--- src/rtl/r_type_pkg.sv ---
// rtl/r_type_pkg.sv - shared constants, field positions and state type for the R-type issue stage
package r_type_pkg;

    localparam int DATA_W = 32;
    localparam int REG_AW = 5;

    localparam logic [5:0] OP_RTYPE  = 6'b000000;
    localparam logic [5:0] FUNCT_ADD = 6'b100000;
    localparam logic [5:0] FUNCT_SUB = 6'b100010;
    localparam logic [5:0] FUNCT_MUL = 6'b100110;
    localparam logic [5:0] FUNCT_AND = 6'b100100;
    localparam logic [5:0] FUNCT_OR  = 6'b100101;

    localparam int OP_MSB    = 31;
    localparam int OP_LSB    = 26;
    localparam int RS_MSB    = 25;
    localparam int RS_LSB    = 21;
    localparam int RT_MSB    = 20;
    localparam int RT_LSB    = 16;
    localparam int RD_MSB    = 15;
    localparam int RD_LSB    = 11;
    localparam int SHAMT_MSB = 10;
    localparam int SHAMT_LSB = 6;
    localparam int FUNCT_MSB = 5;
    localparam int FUNCT_LSB = 0;

    typedef enum logic {
        CLEAR = 1'b0,
        RUN   = 1'b1
    } state_e;

    function automatic logic is_legal(input logic [5:0] op, input logic [5:0] funct);
        logic funct_ok;
        case (funct)
            FUNCT_ADD, FUNCT_SUB, FUNCT_MUL, FUNCT_AND, FUNCT_OR: funct_ok = 1'b1;
            default:                                              funct_ok = 1'b0;
        endcase
        return (op == OP_RTYPE) && funct_ok;
    endfunction

endpackage

--- src/rtl/regfile_32x32.sv ---
// rtl/regfile_32x32.sv - 32x32 register file: two async reads, registered debug read, one write plus clear walk
module regfile_32x32
    import r_type_pkg::*;
#(
    parameter int NREG = 32
) (
    input  logic              clock,
    input  logic              reset,
    input  logic [REG_AW-1:0] raddr_a_i,
    output logic [DATA_W-1:0] rdata_a_o,
    input  logic [REG_AW-1:0] raddr_b_i,
    output logic [DATA_W-1:0] rdata_b_o,
    input  logic              we_i,
    input  logic [REG_AW-1:0] waddr_i,
    input  logic [DATA_W-1:0] wdata_i,
    input  logic              clr_we_i,
    input  logic [REG_AW-1:0] clr_addr_i,
    input  logic [REG_AW-1:0] dbg_addr_i,
    output logic [DATA_W-1:0] dbg_rdata_o
);

    logic [DATA_W-1:0] mem_q [NREG];
    logic [DATA_W-1:0] dbg_rdata_q;

    assign rdata_a_o   = mem_q[raddr_a_i];
    assign rdata_b_o   = mem_q[raddr_b_i];
    assign dbg_rdata_o = dbg_rdata_q;

    // No reset on the array: contents are established by the clear walk.
    always_ff @(posedge clock) begin
        if (clr_we_i) begin
            mem_q[clr_addr_i] <= '0;
        end else if (we_i && (waddr_i != '0)) begin
            mem_q[waddr_i] <= wdata_i;
        end
    end

    always_ff @(posedge clock) begin
        if (reset) begin
            dbg_rdata_q <= '0;
        end else begin
            dbg_rdata_q <= mem_q[dbg_addr_i];
        end
    end

endmodule

--- src/rtl/r_type_issue.sv ---
// rtl/r_type_issue.sv - R-type issue/writeback stage driving the ALU, with forwarding from the E stage
module r_type_issue
    import r_type_pkg::*;
#(
    parameter int NREG         = 32,
    parameter int CLEAR_CYCLES = NREG
) (
    input  logic              clock,
    input  logic              reset,
    input  logic              instr_valid,
    output logic              instr_ready,
    input  logic [31:0]       instr,
    output logic              alu_valid,
    output logic [5:0]        alu_opcode,
    output logic [5:0]        alu_function,
    output logic [DATA_W-1:0] alu_in1,
    output logic [DATA_W-1:0] alu_in2,
    input  logic [DATA_W-1:0] alu_result,
    output logic              retire_valid,
    output logic [REG_AW-1:0] retire_rd,
    output logic [DATA_W-1:0] retire_data,
    output logic              illegal,
    input  logic              dbg_we,
    input  logic [REG_AW-1:0] dbg_addr,
    input  logic [DATA_W-1:0] dbg_wdata,
    output logic [DATA_W-1:0] dbg_rdata
);

    localparam int CW = $clog2(CLEAR_CYCLES + 1);

    state_e            state_q, state_d;
    logic [CW-1:0]     clr_cnt_q, clr_cnt_d;
    logic              clr_walk;

    logic              e_valid_q, e_valid_d;
    logic [5:0]        e_op_q, e_op_d;
    logic [5:0]        e_funct_q, e_funct_d;
    logic [DATA_W-1:0] e_a_q, e_a_d;
    logic [DATA_W-1:0] e_b_q, e_b_d;
    logic [REG_AW-1:0] e_rd_q, e_rd_d;
    logic              illegal_q, illegal_d;

    logic              retire_valid_q, retire_valid_d;
    logic [REG_AW-1:0] retire_rd_q, retire_rd_d;
    logic [DATA_W-1:0] retire_data_q, retire_data_d;

    logic [5:0]        dec_op, dec_funct;
    logic [REG_AW-1:0] dec_rs, dec_rt, dec_rd;
    logic              accept, dec_legal;
    logic [DATA_W-1:0] rf_rdata_a, rf_rdata_b;
    logic [DATA_W-1:0] opnd_a, opnd_b;
    logic              fwd_a, fwd_b;

    logic              rf_we;
    logic [REG_AW-1:0] rf_waddr;
    logic [DATA_W-1:0] rf_wdata;
    logic              unused_shamt;

    assign dec_op       = instr[OP_MSB:OP_LSB];
    assign dec_rs       = instr[RS_MSB:RS_LSB];
    assign dec_rt       = instr[RT_MSB:RT_LSB];
    assign dec_rd       = instr[RD_MSB:RD_LSB];
    assign dec_funct    = instr[FUNCT_MSB:FUNCT_LSB];
    assign unused_shamt = ^instr[SHAMT_MSB:SHAMT_LSB];

    assign instr_ready = (state_q == RUN) && !reset;
    assign accept      = instr_valid && instr_ready;
    assign dec_legal   = is_legal(dec_op, dec_funct);

    // ---------------- clear-walk FSM ----------------
    always_comb begin
        state_d   = state_q;
        clr_cnt_d = clr_cnt_q;
        clr_walk  = 1'b0;
        case (state_q)
            CLEAR: begin
                clr_walk  = 1'b1;
                clr_cnt_d = clr_cnt_q + CW'(1);
                if (clr_cnt_q == CW'(CLEAR_CYCLES - 1)) begin
                    state_d = RUN;
                end
            end
            RUN:     state_d = RUN;
            default: state_d = CLEAR;
        endcase
    end

    always_ff @(posedge clock) begin
        if (reset) begin
            state_q   <= CLEAR;
            clr_cnt_q <= '0;
        end else begin
            state_q   <= state_d;
            clr_cnt_q <= clr_cnt_d;
        end
    end

    // ---------------- operand read with forwarding ----------------
    always_comb begin
        fwd_a = e_valid_q && (e_rd_q != '0) && (dec_rs == e_rd_q);
        fwd_b = e_valid_q && (e_rd_q != '0) && (dec_rt == e_rd_q);
        if (dec_rs == '0)  opnd_a = '0;
        else if (fwd_a)    opnd_a = alu_result;
        else               opnd_a = rf_rdata_a;
        if (dec_rt == '0)  opnd_b = '0;
        else if (fwd_b)    opnd_b = alu_result;
        else               opnd_b = rf_rdata_b;
    end

    // ---------------- E stage and retire ----------------
    always_comb begin
        e_valid_d = 1'b0;
        e_op_d    = e_op_q;
        e_funct_d = e_funct_q;
        e_a_d     = e_a_q;
        e_b_d     = e_b_q;
        e_rd_d    = e_rd_q;
        illegal_d = 1'b0;
        if (accept) begin
            if (dec_legal) begin
                e_valid_d = 1'b1;
                e_op_d    = dec_op;
                e_funct_d = dec_funct;
                e_a_d     = opnd_a;
                e_b_d     = opnd_b;
                e_rd_d    = dec_rd;
            end else begin
                illegal_d = 1'b1;
            end
        end
        retire_valid_d = e_valid_q;
        retire_rd_d    = e_valid_q ? e_rd_q     : retire_rd_q;
        retire_data_d  = e_valid_q ? alu_result : retire_data_q;
    end

    always_ff @(posedge clock) begin
        if (reset) begin
            e_valid_q      <= 1'b0;
            e_op_q         <= '0;
            e_funct_q      <= '0;
            e_a_q          <= '0;
            e_b_q          <= '0;
            e_rd_q         <= '0;
            illegal_q      <= 1'b0;
            retire_valid_q <= 1'b0;
            retire_rd_q    <= '0;
            retire_data_q  <= '0;
        end else begin
            e_valid_q      <= e_valid_d;
            e_op_q         <= e_op_d;
            e_funct_q      <= e_funct_d;
            e_a_q          <= e_a_d;
            e_b_q          <= e_b_d;
            e_rd_q         <= e_rd_d;
            illegal_q      <= illegal_d;
            retire_valid_q <= retire_valid_d;
            retire_rd_q    <= retire_rd_d;
            retire_data_q  <= retire_data_d;
        end
    end

    // Single write port: a real retire takes it ahead of a debug write.
    always_comb begin
        rf_we    = 1'b0;
        rf_waddr = '0;
        rf_wdata = '0;
        if (!reset) begin
            if (e_valid_q && (e_rd_q != '0)) begin
                rf_we    = 1'b1;
                rf_waddr = e_rd_q;
                rf_wdata = alu_result;
            end else if (dbg_we && (state_q == RUN)) begin
                rf_we    = 1'b1;
                rf_waddr = dbg_addr;
                rf_wdata = dbg_wdata;
            end
        end
    end

    regfile_32x32 #(
        .NREG (NREG)
    ) u_regfile (
        .clock       (clock),
        .reset       (reset),
        .raddr_a_i   (dec_rs),
        .rdata_a_o   (rf_rdata_a),
        .raddr_b_i   (dec_rt),
        .rdata_b_o   (rf_rdata_b),
        .we_i        (rf_we),
        .waddr_i     (rf_waddr),
        .wdata_i     (rf_wdata),
        .clr_we_i    (clr_walk && !reset),
        .clr_addr_i  (REG_AW'(clr_cnt_q)),
        .dbg_addr_i  (dbg_addr),
        .dbg_rdata_o (dbg_rdata)
    );

    assign alu_valid    = e_valid_q;
    assign alu_opcode   = e_op_q;
    assign alu_function = e_funct_q;
    assign alu_in1      = e_a_q;
    assign alu_in2      = e_b_q;
    assign illegal      = illegal_q;
    assign retire_valid = retire_valid_q;
    assign retire_rd    = retire_rd_q;
    assign retire_data  = retire_data_q;

endmodule

--- config.mk ---
export PLATFORM = asap7
export DESIGN_NAME = r_type_issue
export DESIGN_NICKNAME = d
export VERILOG_FILES = /design/src/rtl/r_type_pkg.sv /design/src/rtl/regfile_32x32.sv /design/src/rtl/r_type_issue.sv
export SDC_FILE = /design/constraint.sdc
export NUM_CORES = 2
export LEC_CHECK = 0
export BUFFER_PORTS_ARGS = -buffer_cell BUFx2_ASAP7_75t_R
export CAP_MARGIN = 20
export CORE_MARGIN = 1
export CORE_UTILIZATION = 37
export CORNER = WC
export DETAILED_ROUTE_END_ITERATION = 10
export PLACE_DENSITY_LB_ADDON = 0.05
export SETUP_SLACK_MARGIN = 30.0
export SYNTH_ARGS = -nofsm -noshare
export SYNTH_HDL_FRONTEND = slang
export SYNTH_SLANG_ARGS = --single-unit
export TNS_END_PERCENT = 50
--- constraint.sdc ---
# times in ps, capacitances in fF
create_clock -name clock -period 597 [get_ports clock]
set_input_delay 119.4 -clock clock [delete_from_list [all_inputs] [get_ports clock]]
set_output_delay 119.4 -clock clock [all_outputs]
set_load 2 [all_outputs]
--- asap7_excerpts/config.mk ---
# From asap7/config.mk (excerpt)
# A value set with ?= is a default, which the design's own settings replace.
export DONT_USE_CELLS          = *x1p*_ASAP7* *xp*_ASAP7*
export DONT_USE_CELLS          += SDF* ICG*
export IO_PLACER_H             ?= M4
export IO_PLACER_V             ?= M5
export MIN_ROUTING_LAYER       ?= M2
export MIN_CLK_ROUTING_LAYER   ?= M4
export MAX_ROUTING_LAYER       ?= M7
--- asap7_excerpts/tech.lef ---
# From asap7/lef/asap7_tech_1x_201209.lef (excerpt)
LAYER M1
  TYPE ROUTING ;
  DIRECTION VERTICAL ;
  PITCH 0.036 ;
  WIDTH 0.018 ;
END M1
LAYER M2
  TYPE ROUTING ;
  DIRECTION HORIZONTAL ;
  WIDTH 0.018 ;
  PITCH 0.045 0.036 ;
END M2
LAYER M3
  TYPE ROUTING ;
  DIRECTION VERTICAL ;
  PITCH 0.036 ;
  WIDTH 0.018 ;
END M3
LAYER M4
  TYPE ROUTING ;
  DIRECTION HORIZONTAL ;
  PITCH 0.048 ;
  WIDTH 0.024 ;
END M4
LAYER M5
  TYPE ROUTING ;
  DIRECTION VERTICAL ;
  PITCH 0.048 ;
  WIDTH 0.024 ;
END M5
LAYER M6
  TYPE ROUTING ;
  DIRECTION HORIZONTAL ;
  PITCH 0.064 ;
  WIDTH 0.032 ;
END M6
LAYER M7
  TYPE ROUTING ;
  DIRECTION VERTICAL ;
  PITCH 0.064 ;
  WIDTH 0.032 ;
  TYPE ROUTING ;
  DIRECTION VERTICAL ;
END M7
# From asap7/lef/asap7sc7p5t_28_R_1x_220121a.lef (excerpt)
SITE asap7sc7p5t
  CLASS CORE ;
  SIZE 0.054 BY 0.270 ;
END asap7sc7p5t
--- asap7_excerpts/setRC.tcl ---
# From asap7/setRC.tcl (excerpt)
# Resistance in kohm and capacitance in fF, per um of wire. Final timing uses extracted values instead.
set_layer_rc -layer M2 -resistance 4.62311E-02 -capacitance 1.84542E-01
set_layer_rc -layer M3 -resistance 3.63251E-02 -capacitance 1.53955E-01
set_layer_rc -layer M4 -resistance 2.03083E-02 -capacitance 1.89434E-01
set_layer_rc -layer M5 -resistance 1.93005E-02 -capacitance 1.71593E-01
set_layer_rc -layer M6 -resistance 1.18619E-02 -capacitance 1.76146E-01
set_layer_rc -layer M7 -resistance 1.25311E-02 -capacitance 1.47030E-01
set_wire_rc -signal -resistance 3.23151E-02 -capacitance 1.73323E-01
set_wire_rc -clock -resistance 5.13971E-02 -capacitance 1.44549E-01
--- asap7_excerpts/cells.lib ---
/* Parts of the Liberty data used for synthesis and timing (excerpt, values as in the source).
   Cells: for some kinds of gate, the type with the most total area after synthesis. Some cells of
   the worst setup path after synthesis are included. Some of that path's arcs have their delay
   table, in full. Where several tables fit an arc's edges, the slowest sets its delay; tables that
   set no delay on this path are left out. Further tables are examples, with their first few index
   points only. All files have the units and conditions of the first. Other cells, attributes and
   tables are omitted. */
/* asap7/lib/NLDM/asap7sc7p5t_AO_RVT_SS_nldm_211120.lib.gz */
library (asap7sc7p5t_AO_RVT_SS_nldm_211120) {
  delay_model : table_lookup;
  capacitive_load_unit (1,ff);
  leakage_power_unit : "1pW";
  time_unit : "1ps";
  voltage_unit : "1V";
  input_threshold_pct_fall : 50;
  input_threshold_pct_rise : 50;
  nom_temperature : 100;
  nom_voltage : 0.63;
  output_threshold_pct_fall : 50;
  output_threshold_pct_rise : 50;
  slew_lower_threshold_pct_fall : 10;
  slew_lower_threshold_pct_rise : 10;
  slew_upper_threshold_pct_fall : 90;
  slew_upper_threshold_pct_rise : 90;
  operating_conditions (PVT_0P63V_100C) {
    process : 1;
    temperature : 100;
    voltage : 0.63;
  }
  lu_table_template (delay_template_7x7_x1) {
    variable_1 : input_net_transition;
    variable_2 : total_output_net_capacitance;
  }
  cell (AO32x1_ASAP7_75t_R) {
    area : 0.11664;
    pin (Y) {
      direction : output;
      function : "(A1 * A2 * A3) + (B1 * B2)";
      max_capacitance : 46.08;
      timing () {
        related_pin : "A3";
        timing_sense : positive_unate;
        timing_type : combinational;
        when : "(A1 * A2 * B1 * !B2)";
        cell_fall (delay_template_7x7_x1) {
          index_1 ("5, 10, 20, 40, 80, 160, 320");
          index_2 ("0.72, 1.44, 2.88, 5.76, 11.52, 23.04, 46.08");
          values ( \
            "44.4939, 49.8004, 58.4965, 73.722, 102.257, 158.285, 269.835", \
            "45.9461, 51.251, 59.9809, 75.2034, 103.741, 159.765, 271.318", \
            "48.4796, 53.771, 62.5539, 77.7741, 106.299, 162.331, 273.888", \
            "53.504, 58.8017, 67.57, 82.8114, 111.348, 167.387, 278.94", \
            "62.8079, 68.22, 76.9669, 92.2749, 120.799, 176.807, 288.352", \
            "76.1935, 81.9208, 91.1528, 106.802, 135.668, 191.775, 303.288", \
            "96.0535, 102.379, 112.27, 128.566, 157.689, 214.072, 325.856" \
          );
        }
      }
    }
    pin (A1) {
      direction : input;
      capacitance : 0.466978;
      rise_capacitance : 0.464106;
      fall_capacitance : 0.466978;
    }
    pin (A2) {
      direction : input;
      capacitance : 0.382854;
      rise_capacitance : 0.382854;
      fall_capacitance : 0.380172;
    }
    pin (A3) {
      direction : input;
      capacitance : 0.431154;
      rise_capacitance : 0.431154;
      fall_capacitance : 0.427334;
    }
    pin (B1) {
      direction : input;
      capacitance : 0.415392;
      rise_capacitance : 0.415392;
      fall_capacitance : 0.415157;
    }
    pin (B2) {
      direction : input;
      capacitance : 0.373094;
      rise_capacitance : 0.373094;
      fall_capacitance : 0.368904;
    }
  }
}
/* asap7/lib/NLDM/asap7sc7p5t_INVBUF_RVT_SS_nldm_220122.lib.gz */
library (asap7sc7p5t_INVBUF_RVT_SS_nldm_211120) {
  lu_table_template (delay_template_7x7_x1) {
    variable_1 : input_net_transition;
    variable_2 : total_output_net_capacitance;
  }
  cell (BUFx2_ASAP7_75t_R) {
    area : 0.0729;
    leakage_power () {
      value : 1885.9;
    }
    pin (Y) {
      direction : output;
      function : "A";
      max_capacitance : 92.16;
    }
    pin (A) {
      direction : input;
      capacitance : 0.5065;
      rise_capacitance : 0.5065;
      fall_capacitance : 0.506375;
    }
  }
  cell (BUFx3_ASAP7_75t_R) {
    area : 0.08748;
    pin (Y) {
      direction : output;
      function : "A";
      max_capacitance : 92.16;
      timing () {
        related_pin : "A";
        timing_sense : positive_unate;
        timing_type : combinational;
        cell_fall (delay_template_7x7_x1) {
          index_1 ("5, 10, 20, 40, 80, 160, 320");
          index_2 ("1.44, 2.88, 5.76, 11.52, 23.04, 46.08, 92.16");
          values ( \
            "24.8193, 28.1881, 33.8516, 43.8214, 62.7618, 100.097, 174.548", \
            "26.432, 29.8185, 35.4588, 45.4512, 64.3912, 101.754, 176.216", \
            "30.0864, 33.4763, 39.1304, 49.1311, 68.0859, 105.434, 179.877", \
            "37.0392, 40.4033, 46.0787, 56.0753, 74.8951, 112.239, 186.67", \
            "47.6339, 51.3206, 57.2445, 67.4644, 86.3942, 123.388, 197.774", \
            "61.529, 65.5229, 72.0153, 82.5057, 101.724, 138.992, 212.794", \
            "79.2514, 83.8899, 91.0093, 102.165, 121.673, 158.937, 233.361" \
          );
        }
      }
    }
    pin (A) {
      direction : input;
      capacitance : 0.587707;
      rise_capacitance : 0.587656;
      fall_capacitance : 0.587707;
    }
  }
}
/* asap7/lib/NLDM/asap7sc7p5t_OA_RVT_SS_nldm_211120.lib.gz */
library (asap7sc7p5t_OA_RVT_SS_nldm_211120) {
  power_lut_template (power_template_7x7_x1) {
    variable_1 : input_transition_time;
    variable_2 : total_output_net_capacitance;
  }
  cell (OA211x2_ASAP7_75t_R) {
    area : 0.11664;
    leakage_power () {
      value : 2244.72;
    }
    pin (Y) {
      direction : output;
      function : "(A1 * B * C) + (A2 * B * C)";
      max_capacitance : 92.16;
      internal_power () {
        related_pin : "C";
        when : "(!A1 * A2 * B)";
        rise_power (power_template_7x7_x1) {
          index_1 ("5, 10");
          index_2 ("1.44, 2.88, 5.76");
          values ( \
            "0.144204, 0.147983, 0.153356", \
            "0.143526, 0.147316, 0.152739" \
          );
        }
      }
    }
    pin (A1) {
      direction : input;
      capacitance : 0.452518;
      rise_capacitance : 0.450054;
      fall_capacitance : 0.452518;
    }
    pin (A2) {
      direction : input;
      capacitance : 0.481403;
      rise_capacitance : 0.481403;
      fall_capacitance : 0.480953;
    }
    pin (B) {
      direction : input;
      capacitance : 0.364942;
      rise_capacitance : 0.364942;
      fall_capacitance : 0.359935;
    }
    pin (C) {
      direction : input;
      capacitance : 0.375156;
      rise_capacitance : 0.375156;
      fall_capacitance : 0.368269;
    }
  }
}
/* asap7/lib/NLDM/asap7sc7p5t_SEQ_RVT_SS_nldm_220123.lib */
library (asap7sc7p5t_SEQ_RVT_SS_nldm_220123) {
  power_lut_template (passive_power_template_7x1) {
    variable_1 : input_transition_time;
  }
  cell (DFFHQNx1_ASAP7_75t_R) {
    area : 0.2916;
    leakage_power () {
      value : 3148.24;
    }
    pin (QN) {
      direction : output;
      function : "IQN";
      max_capacitance : 46.08;
    }
    pin (CLK) {
      direction : input;
      capacitance : 0.446638;
      rise_capacitance : 0.446567;
      fall_capacitance : 0.446638;
      internal_power () {
        when : "(!D * !QN)";
        fall_power (passive_power_template_7x1) {
          index_1 ("5, 10, 20");
          values ( \
            "0.451302, 0.449199, 0.445102" \
          );
        }
      }
    }
    pin (D) {
      direction : input;
      capacitance : 0.524726;
      rise_capacitance : 0.524726;
      fall_capacitance : 0.518657;
    }
    ff (IQN,IQNN) {
      clocked_on : "CLK";
      next_state : "!D";
    }
  }
}
/* asap7/lib/NLDM/asap7sc7p5t_SIMPLE_RVT_SS_nldm_211120.lib.gz */
library (asap7sc7p5t_SIMPLE_RVT_SS_nldm_211120) {
  lu_table_template (delay_template_7x7_x1) {
    variable_1 : input_net_transition;
    variable_2 : total_output_net_capacitance;
  }
  cell (AND2x2_ASAP7_75t_R) {
    area : 0.08748;
    pin (Y) {
      direction : output;
      function : "(A * B)";
      max_capacitance : 92.16;
      timing () {
        related_pin : "B";
        timing_sense : positive_unate;
        timing_type : combinational;
        cell_fall (delay_template_7x7_x1) {
          index_1 ("5, 10, 20, 40, 80, 160, 320");
          index_2 ("1.44, 2.88, 5.76, 11.52, 23.04, 46.08, 92.16");
          values ( \
            "28.4799, 33.1928, 41.1152, 55.6228, 83.7529, 139.663, 251.243", \
            "30.1334, 34.8366, 42.7967, 57.3146, 85.4659, 141.352, 252.937", \
            "33.7086, 38.4094, 46.3877, 60.9097, 89.1309, 145.002, 256.54", \
            "40.9098, 45.5245, 53.4123, 67.8477, 96.0312, 151.862, 263.44", \
            "52.0512, 57.0897, 65.2995, 79.9126, 107.983, 163.351, 274.894", \
            "67.3305, 72.7524, 81.4372, 96.4364, 124.595, 180.207, 290.629", \
            "87.5312, 93.6967, 103.125, 118.586, 147.11, 203.057, 314.595" \
          );
        }
      }
    }
    pin (A) {
      direction : input;
      capacitance : 0.447496;
      rise_capacitance : 0.447496;
      fall_capacitance : 0.437154;
    }
    pin (B) {
      direction : input;
      capacitance : 0.490388;
      rise_capacitance : 0.489888;
      fall_capacitance : 0.490388;
    }
  }
  cell (NAND2x1_ASAP7_75t_R) {
    area : 0.08748;
    leakage_power () {
      value : 1019.9;
    }
    pin (Y) {
      direction : output;
      function : "(!A) + (!B)";
      max_capacitance : 46.08;
    }
    pin (A) {
      direction : input;
      capacitance : 0.924899;
      rise_capacitance : 0.924899;
      fall_capacitance : 0.89242;
    }
    pin (B) {
      direction : input;
      capacitance : 0.924444;
      rise_capacitance : 0.924352;
      fall_capacitance : 0.924444;
    }
  }
  cell (OR3x1_ASAP7_75t_R) {
    area : 0.08748;
    leakage_power () {
      value : 1201.74;
    }
    pin (Y) {
      direction : output;
      function : "(A) + (B) + (C)";
      max_capacitance : 46.08;
    }
    pin (A) {
      direction : input;
      capacitance : 0.549179;
      rise_capacitance : 0.549179;
      fall_capacitance : 0.548439;
    }
    pin (B) {
      direction : input;
      capacitance : 0.510903;
      rise_capacitance : 0.504309;
      fall_capacitance : 0.510903;
    }
    pin (C) {
      direction : input;
      capacitance : 0.511424;
      rise_capacitance : 0.50249;
      fall_capacitance : 0.511424;
    }
  }
}
# Use of the excerpt's cells after synthesis
synth_cell_usage:
  columns: ["cell", "n", "total_area_um2"]
  rows:
  - ["DFFHQNx1", 1184, 345.254]
  - ["OA211x2", 1592, 185.691]
  - ["NAND2x1", 1722, 150.641]
  - ["BUFx2", 927, 67.578]
  - ["OR3x1", 729, 63.773]
  - ["AND2x2", 140, 12.247]
  - ["BUFx3", 134, 11.722]
  - ["AO32x1", 6, 0.700]
  - ["types not in the excerpt (32)", 3711, 308.557]
  - ["total", 10145, 1146.163]

# Cell delays on the worst setup path before layout
# OpenSTA, ideal clock, no wires.
synth_path_start:
  path_type: "in2reg"
  port_arrival_ps: 119.4
synth_path_arcs:
  columns: ["cell", "arc", "edge_in_out", "input_transition_ps", "load_cap_fF", "arc_delay_ps"]
  rows:
  - ["BUFx2", "A to Y", "fall to fall", 0.0, 4.19, 34.3]
  - ["AND2x2", "B to Y", "fall to fall", 28.1, 0.43, 33.3]
  - ["AO32x1", "A3 to Y", "fall to fall", 10.8, 1.41, 51.3]
  - ["OA21x2", "A2 to Y", "fall to fall", 25.4, 1.12, 40.7]
  - ["BUFx6f", "A to Y", "fall to fall", 16.3, 5.56, 30.7]
  - ["OR3x1", "C to Y", "fall to fall", 16.7, 0.54, 44.3]
  - ["OA21x2", "A2 to Y", "fall to fall", 17.3, 0.59, 36.4]
  - ["BUFx3", "A to Y", "fall to fall", 13.6, 5.53, 36.3]
  - ["OR4x1", "D to Y", "fall to fall", 25.7, 0.59, 59.5]
  - ["BUFx3", "A to Y", "fall to fall", 22.8, 6.98, 42.2]
  - ["BUFx3", "A to Y", "fall to fall", 30.4, 9.24, 48.8]
  - ["NAND2x1", "B to Y", "fall to rise", 37.7, 0.53, 20.9]
  - ["OA21x2", "B to Y", "rise to rise", 31.0, 0.52, 34.3]
synth_capture:
  arrival_time_ps: 632.2
  required_time_ps: 568.7
  setup_slack_ps: -63.6

==> flow_summary.ini <==
[run_status]
violations = max-slew violations, negative setup slack
status = finished with violations

[routing]
drc = 0
via_per_inst = 9.48
drtIter0Drc = 2720
dr_wl_m3_mm = 23.4
ant_nets = 0
finalWirelength_mm = 51.4
wirelength_m2_mm = 19.2
vias = 107799
wl_per_cell_um = 4.52
drt-pass1-iter-count = 6
route.m4.wl_mm = 7.57

[floorplanning]
io_pins = 254
die_w_um = 57.7
rows = 205
core-area_sq_um = 3080
dieArea_sq_um = 3320
dieHeight_um = 57.7
initial_core_util_pct = 37.2

[finish]
drive_gt1_share_pct = 40.6
final_util_pct = 42.9
antennaDiodeCount = 0
areaGrowthSynthToFinish_pct = 15.1
nets = 10798

[sta]
slew_headroom_pct = -3.20
setup_violations = 1065
worstMarginPinSlew_ps = 330
skew_ps = 13.6
hold_viol_final = 0
max_freq_ghz = 1.45
fin_crit_sh_pct = 115
rsz0062_at_grt = true
slew_viol_final = 11
fin_ws_ps = -92.5
holdWs_ps = 27.0
fin_crit_ps = 689

[clock_tree]
cts_buffers = 81
clockBufferDepth = 4
clk_latency_ps = 167
clock_sinks = 1184
htreeDepth = 3
path_clk_slew_ps = 23
cts_tree = built
root_buffer = BUFx16f

[critical_path]
cp_max_fo = 10
crit_arrival_ps = 830
worstSetupPathType = register to register
regToRegStartpoint = alu_valid$_SDFF_PP0_
crit_start = alu_valid$_SDFF_PP0_
crit_path_end_kind = register
startpoint_type = register
cp.required_ps = 737

[yosys]
syn_nets = 10250
syn_inst = 10145
synth_ff_type = DFFHQNx1
synthTopCellsByArea = DFFHQNx1 30%, OA211x2 16%, NAND2x1 13%
synth-warning-count = 1
yosysMostFrequentCell = NAND2x1
synth_seq_cells = 1184
synth_area_sq_um = 1150
synth-async-reset-ratio_pct = 0
yosysSeqAreaShare_pct = 30.1
synth_common_cells = 1722 x NAND2x1, 1592 x OA211x2, 1184 x DFFHQNx1
syn_area_per_cell_sq_um = 0.113
synth.distinct_cells = 40
synth.top_cell.area_share_pct = 30.1
synth_area_leader_cell = DFFHQNx1

[hold_path]
hp-start = reset
hp-class = primary input to register

[global_route]
grt.overflow.total = 0
grt_max_degree = 66
grt_usage_pct = 17.2
grt_pass1_vias = 84562
grt_pass1_wl_mm = 66.0

[placed_design]
gp_congestion = 0.623
port_buffers = 248
dp_hpwl_mm = 35.7

[power_and_ir_drop]
p_per_area_nw_per_um2 = 3890
peakVddDrop_uv = 2790
p_leak_nw = 18800

[run]
max_cap_violations = 0
==> power by group <==
part | switching, mW | leakage [nW] | internal, mW
Clock | 0.771 | 983 | 1.27
Combinational | 0.495 | 14500 | 0.489
Sequential | 0.109 | 3310 | 1.98
==> cells in the final DEF, fill, tap and decap left out, types with 442 or more instances in the layout <==
cell type and count:
NAND2x1 1617, AO21x1 702, DFFHQNx1 1183, OR3x1 727, AND3x1 589, INVx1 891
BUFx2 657, OA21x2 600, BUFx6f 442, OA211x2 1592
==> stage by stage <==
stage	setup TNS [ps]	setup WS [ps]	cells	power [mW]	area (sq um)
finish	-67189	-92.5	11371	5.14	1320
global route	-79734	-99.8	11371	5.23	1320
CTS	-50498	-72.3	11281	5.11	1300
detailed placement	-94662	-134	11082	3.12	1230
global placement	-96610	-137	11082	3.12	1230
floorplan	-6080	-27.1	10145	2.86	1170
==> final timing paths <==
path         slack [ps]                                 to  cells past startpoint
max                 -92  u_regfile.mem_q[15][26]$_DFFE_PP_                     12
min                  27                 state_q$_SDFF_PP0_                      3
max reg2reg         -92  u_regfile.mem_q[15][26]$_DFFE_PP_                     12
min reg2reg          81   u_regfile.mem_q[0][20]$_DFFE_PP_                      1
==> what timing repair did <==
action,CTS,global route
hold buffers,3,0
gates cloned,15,27
endpoints found under the hold margin,2,0
gates resized for setup,244,304
setup buffers,37,65
pin swaps,39,78
endpoints found under the setup margin,1084,1087
==> final cells by class <==
type | instances | area [sq um]
Fill cell | 15999 | 1760
Multi-Input combinational cell | 6970 | 693
Sequential cell | 1184 | 345
Timing Repair Buffer | 1548 | 178
Clock buffer | 122 | 42.7
Inverter | 908 | 40.4
Tap cell | 617 | 18.0
Clock inverter | 22 | 2.36
==> state kept, by name (all words and copies together), names as in the netlist <==
name,flops
alu_in1,32
u_regfile.mem_q,1024
retire_valid,1
alu_valid,1
retire_data,32
alu_in2,32
alu_function,6
u_regfile.dbg_rdata_o,32
illegal,1
e_rd_q,5
alu_opcode,6
state_q,1
retire_rd,5
clr_cnt_q,6
==> cells by family after synthesis <==
group,after synthesis,synth area share (%)
AO/OA/AOI/OAI,3133,29.4
XOR/XNOR,13,0.182
buffers and inverters,1991,10.7
flip-flops,1184,30.1
AND/OR/NAND/NOR,3824,29.6
==> routing by layer <==
layer	GRT usage [%]	part of all wire (%)
M2	40.5	37
M3	33.3	46
M4	7.88	15
M5	2.46	2.3
M6	0.0719	0.062
M7	0	0
==> critical path: stages, from the launching register on <==
cell	delay, ps
DFFHQNx2	121
AND2x4	44
AO32x1	49
OA21x2	57
BUFx2	44
OR3x1	45
OA21x2	50
OR4x1	66
BUFx10	49
BUFx6f	39
BUFx12f	35
NAND2x2	17
OA21x2	35
Note: power is estimated with default switching activity, not from simulation.
